**config.mk**
```make
export PLATFORM = asap7
export DESIGN_NAME = mdio_master
export DESIGN_NICKNAME = d
export VERILOG_FILES = /design/src/rtl/mdio_master.sv
export SDC_FILE = /design/constraint.sdc
export NUM_CORES = 1
export LEC_CHECK = 0
export BUFFER_PORTS_ARGS = -buffer_cell BUFx2_ASAP7_75t_R
export CELL_PAD_IN_SITES_DETAIL_PLACEMENT = 0
export CELL_PAD_IN_SITES_GLOBAL_PLACEMENT = 1
export CORE_MARGIN = 1
export CORE_UTILIZATION = 30
export CORNER = WC
export CTS_CLUSTER_SIZE = 24
export DETAILED_ROUTE_END_ITERATION = 10
export PLACE_DENSITY_LB_ADDON = 0.1
export SKIP_LAST_GASP = 1
export SLEW_MARGIN = 10
export SYNTH_ARGS = -nofsm -noshare
export SYNTH_HDL_FRONTEND = slang
export SYNTH_SLANG_ARGS = --single-unit
```
**constraint.sdc**
```tcl
# times in ps, capacitances in fF
create_clock -name clk -period 1395 [get_ports clk]
set_clock_uncertainty 10 [all_clocks]
set_input_delay 69.75 -clock clk [delete_from_list [all_inputs] [get_ports clk]]
set_output_delay 69.75 -clock clk [all_outputs]
set_load 2 [all_outputs]
```
**src/rtl/mdio_master.sv**
```systemverilog
// Clause-22 MDIO management master: one read or write frame per accepted request,
// preamble then 32 frame bits, with mdc generated from a clk divider.
module mdio_master #(
  parameter int unsigned CLK_DIV      = 20,
  parameter int unsigned PREAMBLE_LEN = 32
) (
  input  logic        clk,
  input  logic        reset,
  input  logic        req,
  input  logic        rw,
  input  logic [4:0]  phy_addr,
  input  logic [4:0]  reg_addr,
  input  logic [15:0] wdata,
  output logic        busy,
  output logic        done,
  output logic [15:0] rdata,
  output logic        ta_err,
  output logic        mdc,
  output logic        mdio_o,
  output logic        mdio_t,
  input  logic        mdio_i
);

  typedef enum logic [1:0] {StIdle, StPreamble, StFrame} state_e;

  localparam logic [7:0] DivTerm = 8'(CLK_DIV - 1);
  localparam logic [5:0] PreTerm = 6'(PREAMBLE_LEN - 1);

  state_e      state_q, state_d;
  logic [7:0]  div_q, div_d;
  logic [5:0]  bit_q, bit_d;
  logic        mdc_q, mdc_d;
  logic        mdo_q, mdo_d;
  logic        mdt_q, mdt_d;
  logic        busy_q, busy_d;
  logic        done_q, done_d;
  logic [15:0] rdata_q, rdata_d;
  logic        ta_err_q, ta_err_d;
  logic [15:0] shift_q, shift_d;
  logic [31:0] frame_q, frame_d;
  logic        rd_q, rd_d;

  logic        tc;
  logic        mdc_rise;
  logic        mdc_fall;
  logic [5:0]  bit_nxt;

  always_ff @(posedge clk or negedge reset) begin
    if (!reset) begin
      state_q  <= StIdle;
      div_q    <= 8'd0;
      bit_q    <= 6'd0;
      mdc_q    <= 1'b0;
      mdo_q    <= 1'b1;
      mdt_q    <= 1'b1;
      busy_q   <= 1'b0;
      done_q   <= 1'b0;
      rdata_q  <= 16'd0;
      ta_err_q <= 1'b0;
      shift_q  <= 16'd0;
      frame_q  <= 32'd0;
      rd_q     <= 1'b0;
    end else begin
      state_q  <= state_d;
      div_q    <= div_d;
      bit_q    <= bit_d;
      mdc_q    <= mdc_d;
      mdo_q    <= mdo_d;
      mdt_q    <= mdt_d;
      busy_q   <= busy_d;
      done_q   <= done_d;
      rdata_q  <= rdata_d;
      ta_err_q <= ta_err_d;
      shift_q  <= shift_d;
      frame_q  <= frame_d;
      rd_q     <= rd_d;
    end
  end

  assign tc       = (div_q == DivTerm);
  assign mdc_rise = tc && !mdc_q;
  assign mdc_fall = tc && mdc_q;
  assign bit_nxt  = bit_q - 6'd1;

  always_comb begin
    state_d  = state_q;
    div_d    = div_q;
    bit_d    = bit_q;
    mdc_d    = mdc_q;
    mdo_d    = mdo_q;
    mdt_d    = mdt_q;
    busy_d   = busy_q;
    done_d   = 1'b0;
    rdata_d  = rdata_q;
    ta_err_d = ta_err_q;
    shift_d  = shift_q;
    frame_d  = frame_q;
    rd_d     = rd_q;

    unique case (state_q)
      StIdle: begin
        div_d  = 8'd0;
        mdc_d  = 1'b0;
        mdo_d  = 1'b1;
        mdt_d  = 1'b1;
        busy_d = 1'b0;
        if (req) begin
          // Read frames carry all-ones in TA/data: those bits are released anyway.
          frame_d = {2'b01, (rw ? 2'b10 : 2'b01), phy_addr, reg_addr,
                     (rw ? 2'b11 : 2'b10), (rw ? 16'hffff : wdata)};
          rd_d    = rw;
          bit_d   = PreTerm;
          state_d = StPreamble;
          busy_d  = 1'b1;
          mdt_d   = 1'b0;
          mdo_d   = 1'b1;
        end
      end

      StPreamble, StFrame: begin
        if (tc) begin
          div_d = 8'd0;
          mdc_d = ~mdc_q;
        end else begin
          div_d = div_q + 8'd1;
        end

        if (mdc_rise && (state_q == StFrame) && rd_q) begin
          if (bit_q == 6'd16) begin
            ta_err_d = mdio_i;
          end else if (bit_q < 6'd16) begin
            shift_d = {shift_q[14:0], mdio_i};
          end
        end

        if (mdc_fall) begin
          if (state_q == StPreamble) begin
            mdt_d = 1'b0;
            if (bit_q == 6'd0) begin
              state_d = StFrame;
              bit_d   = 6'd31;
              mdo_d   = frame_q[31];
            end else begin
              bit_d = bit_nxt;
              mdo_d = 1'b1;
            end
          end else if (bit_q == 6'd0) begin
            state_d = StIdle;
            div_d   = 8'd0;
            mdc_d   = 1'b0;
            mdo_d   = 1'b1;
            mdt_d   = 1'b1;
            busy_d  = 1'b0;
            done_d  = 1'b1;
            if (rd_q) begin
              rdata_d = shift_q;
            end
          end else begin
            bit_d = bit_nxt;
            // Read releases the line from the first TA bit (17) onwards.
            mdt_d = rd_q && (bit_nxt <= 6'd17);
            mdo_d = mdt_d ? 1'b1 : frame_q[bit_nxt[4:0]];
          end
        end
      end

      default: begin
        state_d = StIdle;
      end
    endcase
  end

  assign busy   = busy_q;
  assign done   = done_q;
  assign rdata  = rdata_q;
  assign ta_err = ta_err_q;
  assign mdc    = mdc_q;
  assign mdio_o = mdo_q;
  assign mdio_t = mdt_q;

endmodule

```
==> flow_summary.json, run 1 <==
{
  "finalMaxSlewViolations": 0,
  "multiInputGateArea_sq_um": 26.2,
  "yosysWarnings": 1,
  "maxSlewHeadroom_pct": 32.1,
  "grt_max_degree": 59,
  "timing.final.crit_share_pct": 43.2,
  "maxCapViolations": 0,
  "synth_xor_area_share_pct": 1.55,
  "hold_viol_final": 0,
  "cts_tree": "built",
  "wl_microns": 1160,
  "route.antenna.remaining_nets": 0,
  "crit_arrival_ps": 662,
  "synth_fa_ha_area_share_pct": 0.422,
  "dr_wl_m4_microns": 57,
  "final_nets": 596,
  "fin_crit_ps": 602,
  "worstHoldStart": "reg_addr[3]",
  "synthFlopType": "DFFASRHQNx1",
  "wl_m2_microns": 516,
  "min_to": "frame_q[21]$_DFFE_PN0P_",
  "vias_per_cell": 6.01,
  "vias": 4061,
  "post-place-ws_ps": 802,
  "grt_pass1_vias": 4073,
  "worst_slew_pin_slew_ps": 217,
  "ys_async_sr_fraction_pct": 100,
  "clkTransAtPathRegs_ps": 43,
  "gr-total-overflow": 0,
  "htree_levels": 3,
  "fmax_mhz": 1660,
  "status": "completed",
  "hp-class": "in -> reg",
  "synth_compound_area_share_pct": 18.2,
  "io_pins": 53,
  "regToRegStartpoint": "bit_q[0]$_DFFE_PN0P_",
  "seqCellArea_sq_um": 31.5,
  "initial_core_util_pct": 30.3,
  "timing.setup.tns_ps": 0,
  "dpl.hpwl_microns": 813,
  "ys_ff_latch": 83,
  "yosys.area_share.simple_pct": 22.0,
  "rsz0062_at_grt": "no",
  "syn_inst": 433,
  "die_w_microns": 16.4,
  "area_growth_pct": 17.9,
  "wl_per_cell_microns": 1.72,
  "worst_slack_ps": 793,
  "die_area_sq_um": 269,
  "clockBufferDepth": 2,
  "timing.critical_path.from": "bit_q[0]$_DFFE_PN0P_",
  "synth.distinct_cells": 32,
  "rows": 53,
  "portBuffers": 52,
  "cts_buffers": 9,
  "rr_endpoint": "rdata[9]$_DFFE_PN0P_",
  "netlist_area_sq_um": 62.2,
  "clk_latency_ps": 97,
  "setup_viol": 0,
  "required_ps": 1455,
  "r2r_slack_ps": 793,
  "layout-drive-gt1-share_pct": 30.0,
  "place.gp.congestion": 0.526,
  "ys_seq_area_share_pct": 50.6,
  "criticalPathCategory": "reg -> reg",
  "worst_r2r_path_depth": 5,
  "final_cell_mix": "DFFASRHQNx1 (83), TIEHIx1 (83), BUFx2 (62), INVx1 (57), NAND2x1 (42)",
  "cp-start-kind": "flip-flop",
  "postCtsSetupRepairBufs": 0,
  "max-vdd-ir-drop_v": 0.000536,
  "drcViolationCount": 0,
  "dr_wl_m3_microns": 554,
  "grt_pass1_wl_microns": 1940,
  "drt-pass1-iter-count": 4,
  "clock-root-buffer": "BUFx4",
  "synth_comb_area_leader": "simple AND/OR/NAND/NOR gates",
  "clkSinkCount": 83,
  "grt_usage_pct": 5.62,
  "avgSynthCellArea_sq_um": 0.144,
  "path_max_fanout": 32,
  "power_leakage_nw": 709,
  "cp-end-kind": "flip-flop",
  "fp.dieH_microns": 16.4,
  "hold_depth": 3,
  "diodes": 0,
  "post-route-util_pct": 35.7,
  "powerDensity_nw_per_um2": 2180,
  "drt_iter0_drc": 94,
  "coreArea_sq_um": 206,
  "n_fill_cell": 1056
}
[report_power, final]
| group | internal (mW) | switching [mW] | total (mW) |
|---|---|---|---|
| Sequential | 0.0554 | 0.00997 | 0.0655 |
| Clock | 0.0118 | 0.0220 | 0.0338 |
| Combinational | 0.0321 | 0.0277 | 0.0603 |
[synthesized netlist by cell type, types with 7 or more instances]
library cell,instances,area [sq um]
OA211x2,17,1.98
BUFx2,15,1.09
INVx1,57,2.49
NOR2x1,16,1.40
OR3x1,34,2.97
AO21x1,28,2.45
OAI21x1,8,0.933
AND2x2,28,2.45
DFFASRHQNx1,83,31.5
NAND2x1,42,3.67
AOI21x1,18,2.10
OA21x2,33,3.37
BUFx3,7,0.612
AND3x1,17,1.49
[metal layers]
metal,track usage (%),share of wire [%],vias up
M1,-,-,1610
M2,13.0,44,2294
M3,11.0,48,119
M4,1.86,4.9,38
M5,1.78,3.0,0
M6,0,0,0
M7,0,0,-
[worst max path at each step]
stage                     slack (ps)  cells past startpoint               endpoint
final                            793                      5   rdata[9]$_DFFE_PN0P_
after global routing             774                      5   rdata[6]$_DFFE_PN0P_
after CTS                        798                      5   rdata[8]$_DFFE_PN0P_
after detailed placement         802                      5   rdata[8]$_DFFE_PN0P_
after global placement           806                      5  rdata[11]$_DFFE_PN0P_
after floorplan                  921                      7   bit_q[1]$_DFFE_PN0P_
[logic make-up after synthesis]
| kind of cell | Yosys count |
|---|---|
| compound gates | 108 |
| other cells | 1 |
| buf+inv | 81 |
| xor+xnor | 6 |
| simple gates | 152 |
| flops | 83 |
| fa+ha+maj | 2 |
[registers in the layout (all words and copies together) (netlist names)]
name,flops
frame_q,29
rdata,16
shift_q,16
div_q,8
bit_q,6
state_q,2
busy,1
done,1
mdc,1
mdio_o,1
mdio_t,1
ta_err,1
[repair_timing]
action,CTS,global route
hold buffers,6,0
gates resized for setup,0,0
hold endpoints to repair,9,0
endpoints found under the setup margin,0,0
[final cells by class]
| type | count | area share [%] |
|---|---|---|
| Sequential cell | 83 | 42.9 |
| Multi-Input combinational cell | 268 | 35.7 |
| Timing Repair Buffer | 63 | 6.30 |
| Tie cell | 83 | 4.95 |
| Tap cell | 106 | 4.21 |
| Inverter | 57 | 3.40 |
| Clock inverter | 7 | 1.27 |
| Clock buffer | 9 | 1.25 |
[stage by stage]
stage / hold WS [ps] / power [mW] / std cells / cell area, sq um
after floorplan: 16.9 / 0.119 / 515 / 65.8
after CTS: 7.15 / 0.162 / 676 / 73.4
after detailed placement: 74.7 / 0.128 / 654 / 71.1
final: 12.0 / 0.160 / 676 / 73.4
after global placement: 74.9 / 0.127 / 654 / 71.1
after global routing: 3.93 / 0.168 / 676 / 73.4
[critical path, cell delays in order, from the launching register on]
cell and delay, ps:
DFFASRHQNx1 165, AND4x2 99, AND3x2 62, AND4x1 49
BUFx2 107, OA21x2 68
Note: power is estimated with default switching activity, not from simulation.
==> run 2: changes to the inputs <==
clock period = 535 ps   (was 1395 ps; I/O delays follow)
==> flow_summary.json, run 2 (synthesis results as in run 1) <==
{
  "status": "completed",
  "crit_arrival_ps": 583,
  "required_ps": 614,
  "layout_commonest_cell": "BUFx2",
  "die_w_microns": 16.4,
  "coreArea_sq_um": 206,
  "p_comb_share_pct": 39.8,
  "vias": 4340,
  "maxSlewHeadroom_pct": 50.2,
  "clock-root-buffer": "BUFx4",
  "htree_levels": 3,
  "hp-class": "in -> reg",
  "cts_buffers": 9,
  "gr-total-overflow": 0,
  "n_fill_cell": 1054,
  "drt_iter0_drc": 117,
  "wl_per_cell_microns": 1.68,
  "wl_m2_microns": 537,
  "max-vdd-ir-drop_v": 0.00131,
  "dpl.hpwl_microns": 836,
  "cp-end-kind": "flip-flop",
  "timing.final.crit_share_pct": 94.2,
  "fmax_mhz": 1980,
  "powerDensity_nw_per_um2": 5580,
  "dr_wl_m4_microns": 65,
  "regMostFlops": "frame_q",
  "drt-pass1-iter-count": 3,
  "final_nets": 653,
  "fp.dieH_microns": 16.4,
  "fin_crit_ps": 504,
  "clkSinkCount": 83,
  "largest_reg_flops": 29,
  "seqCellArea_sq_um": 31.5,
  "grt_usage_pct": 5.92,
  "clockBufferDepth": 2,
  "cp-start-kind": "flip-flop",
  "drcViolationCount": 0,
  "die_area_sq_um": 269,
  "rsz0062_at_grt": "no",
  "p_int_mw": 0.280,
  "pwr-share-clk_pct": 22.2,
  "hold_viol_final": 0,
  "swShare_pct": 35.3,
  "place.gp.congestion": 0.548,
  "hold_slack_ps": 7.74,
  "finalMaxSlewViolations": 0,
  "clk_latency_ps": 95,
  "area_growth_pct": 25.1,
  "path_max_fanout": 34,
  "initial_core_util_pct": 30.3,
  "grt_pass1_wl_microns": 2030,
  "route.antenna.remaining_nets": 0,
  "clkTransAtPathRegs_ps": 39,
  "power.switching_mw": 0.153,
  "postPlaceCellArea_sq_um": 71.9,
  "final_cell_mix": "BUFx2 (113), DFFASRHQNx1 (83), TIEHIx1 (83), INVx1 (57), NAND2x1 (42)",
  "postCtsSetupRepairBufs": 0,
  "finalInstanceArea_sq_um": 77.8,
  "maxCapViolations": 0,
  "rows": 53,
  "cts_tree": "built",
  "worst_slew_pin_slew_ps": 159,
  "setup_viol": 0,
  "layout-drive-gt1-share_pct": 36.4,
  "io_pins": 53,
  "diodes": 0,
  "timing.setup.tns_ps": 0,
  "seqPwrFrac_pct": 38.0,
  "grt_max_degree": 50,
  "multiInputGateArea_sq_um": 26.2,
  "vias_per_cell": 5.92,
  "dr_wl_m3_microns": 593,
  "portBuffers": 52,
  "power_leakage_nw": 786,
  "wl_microns": 1230,
  "grt_pass1_vias": 4218,
  "criticalPathCategory": "reg -> reg"
}
[run 2: changes by cell type in the layout (fill, tap and decap cells not counted)]
cell          delta
INVx6            -1
BUFx6f           +1
CKINVDCx5p33     -1
BUFx3            +3
INVx3            -1
BUFx10           +2
BUFx8            +2
INVx4            +1
BUFx5            +1
BUFx2           +51
INVx8            -1
[run 2: worst paths after layout]
| check | slack [ps] | cells past startpoint | start | end |
|---|---|---|---|---|
| worst max-delay path | 31 | 7 | bit_q[1]$_DFFE_PN0P_ | mdio_o$_DFFE_PN1P_ |
| worst min-delay path | 8 | 4 | wdata[14] | frame_q[14]$_DFFE_PN0P_ |
| worst max register to register | 31 | 7 | bit_q[1]$_DFFE_PN0P_ | mdio_o$_DFFE_PN1P_ |
| worst min register to register | 74 | 1 | frame_q[17]$_DFFE_PN0P_ | frame_q[17]$_DFFE_PN0P_ |
| max in group asynchronous | 406 | 5 | reset | mdio_o$_DFFE_PN1P_ |
| min in group asynchronous | 27 | 5 | reset | div_q[1]$_DFFE_PN0P_ |
[run 2: area by class of cell]
cell class	count	share of cell area (%)
clock inverters	4	0.469
repair buffers	120	11.6
multi-input cells	268	33.7
well taps	106	3.97
inverters	57	3.20
tie cells	83	4.67
clock buffers	12	1.93
flip-flops and latches	83	40.4
[run 2: power by group through the flow]
stage	clock network, mW	registers (mW)	logic, mW
after detailed placement	0	0.169	0.167
after floorplan	0	0.166	0.142
after global placement	0	0.169	0.168
after CTS	0.0987	0.165	0.175
final	0.0963	0.165	0.173
after global routing	0.103	0.167	0.185
[run 2: routing by layer]
layer / up-vias / global-route usage (%) / part of all wire (%)
M1: 1724 / - / -
M2: 2449 / 13.7 / 44
M3: 126 / 11.7 / 48
M4: 41 / 1.96 / 5.3
M5: 0 / 1.72 / 2.8
M6: 0 / 0 / 0
M7: - / 0 / 0
[run 2: worst max-delay path, cell delays in order, from the launching register on]
cell and delay [ps]:
DFFASRHQNx1 101, BUFx6f 60, AND3x1 58, XOR2x2 52, OR3x1 44, OA211x2 56
OR5x1 70, AO22x1 44
[run 2: what timing repair did]
action                     4_1_cts  5_1_grt
hold endpoints to repair        90        5
hold buffers                    49        5
setup endpoints to repair        0        0
[run 2: stage by stage]
stage / util (%) / cells / setup WS [ps] / power [mW]
finish: 37.8 / 733 / 31.1 / 0.434
global route: 37.8 / 733 / 15.0 / 0.455
CTS: 37.7 / 728 / 27.6 / 0.439
detailed placement: 35.0 / 663 / 34.4 / 0.336
global placement: 35.0 / 663 / 37.5 / 0.336
floorplan: - / 515 / 60.5 / 0.309
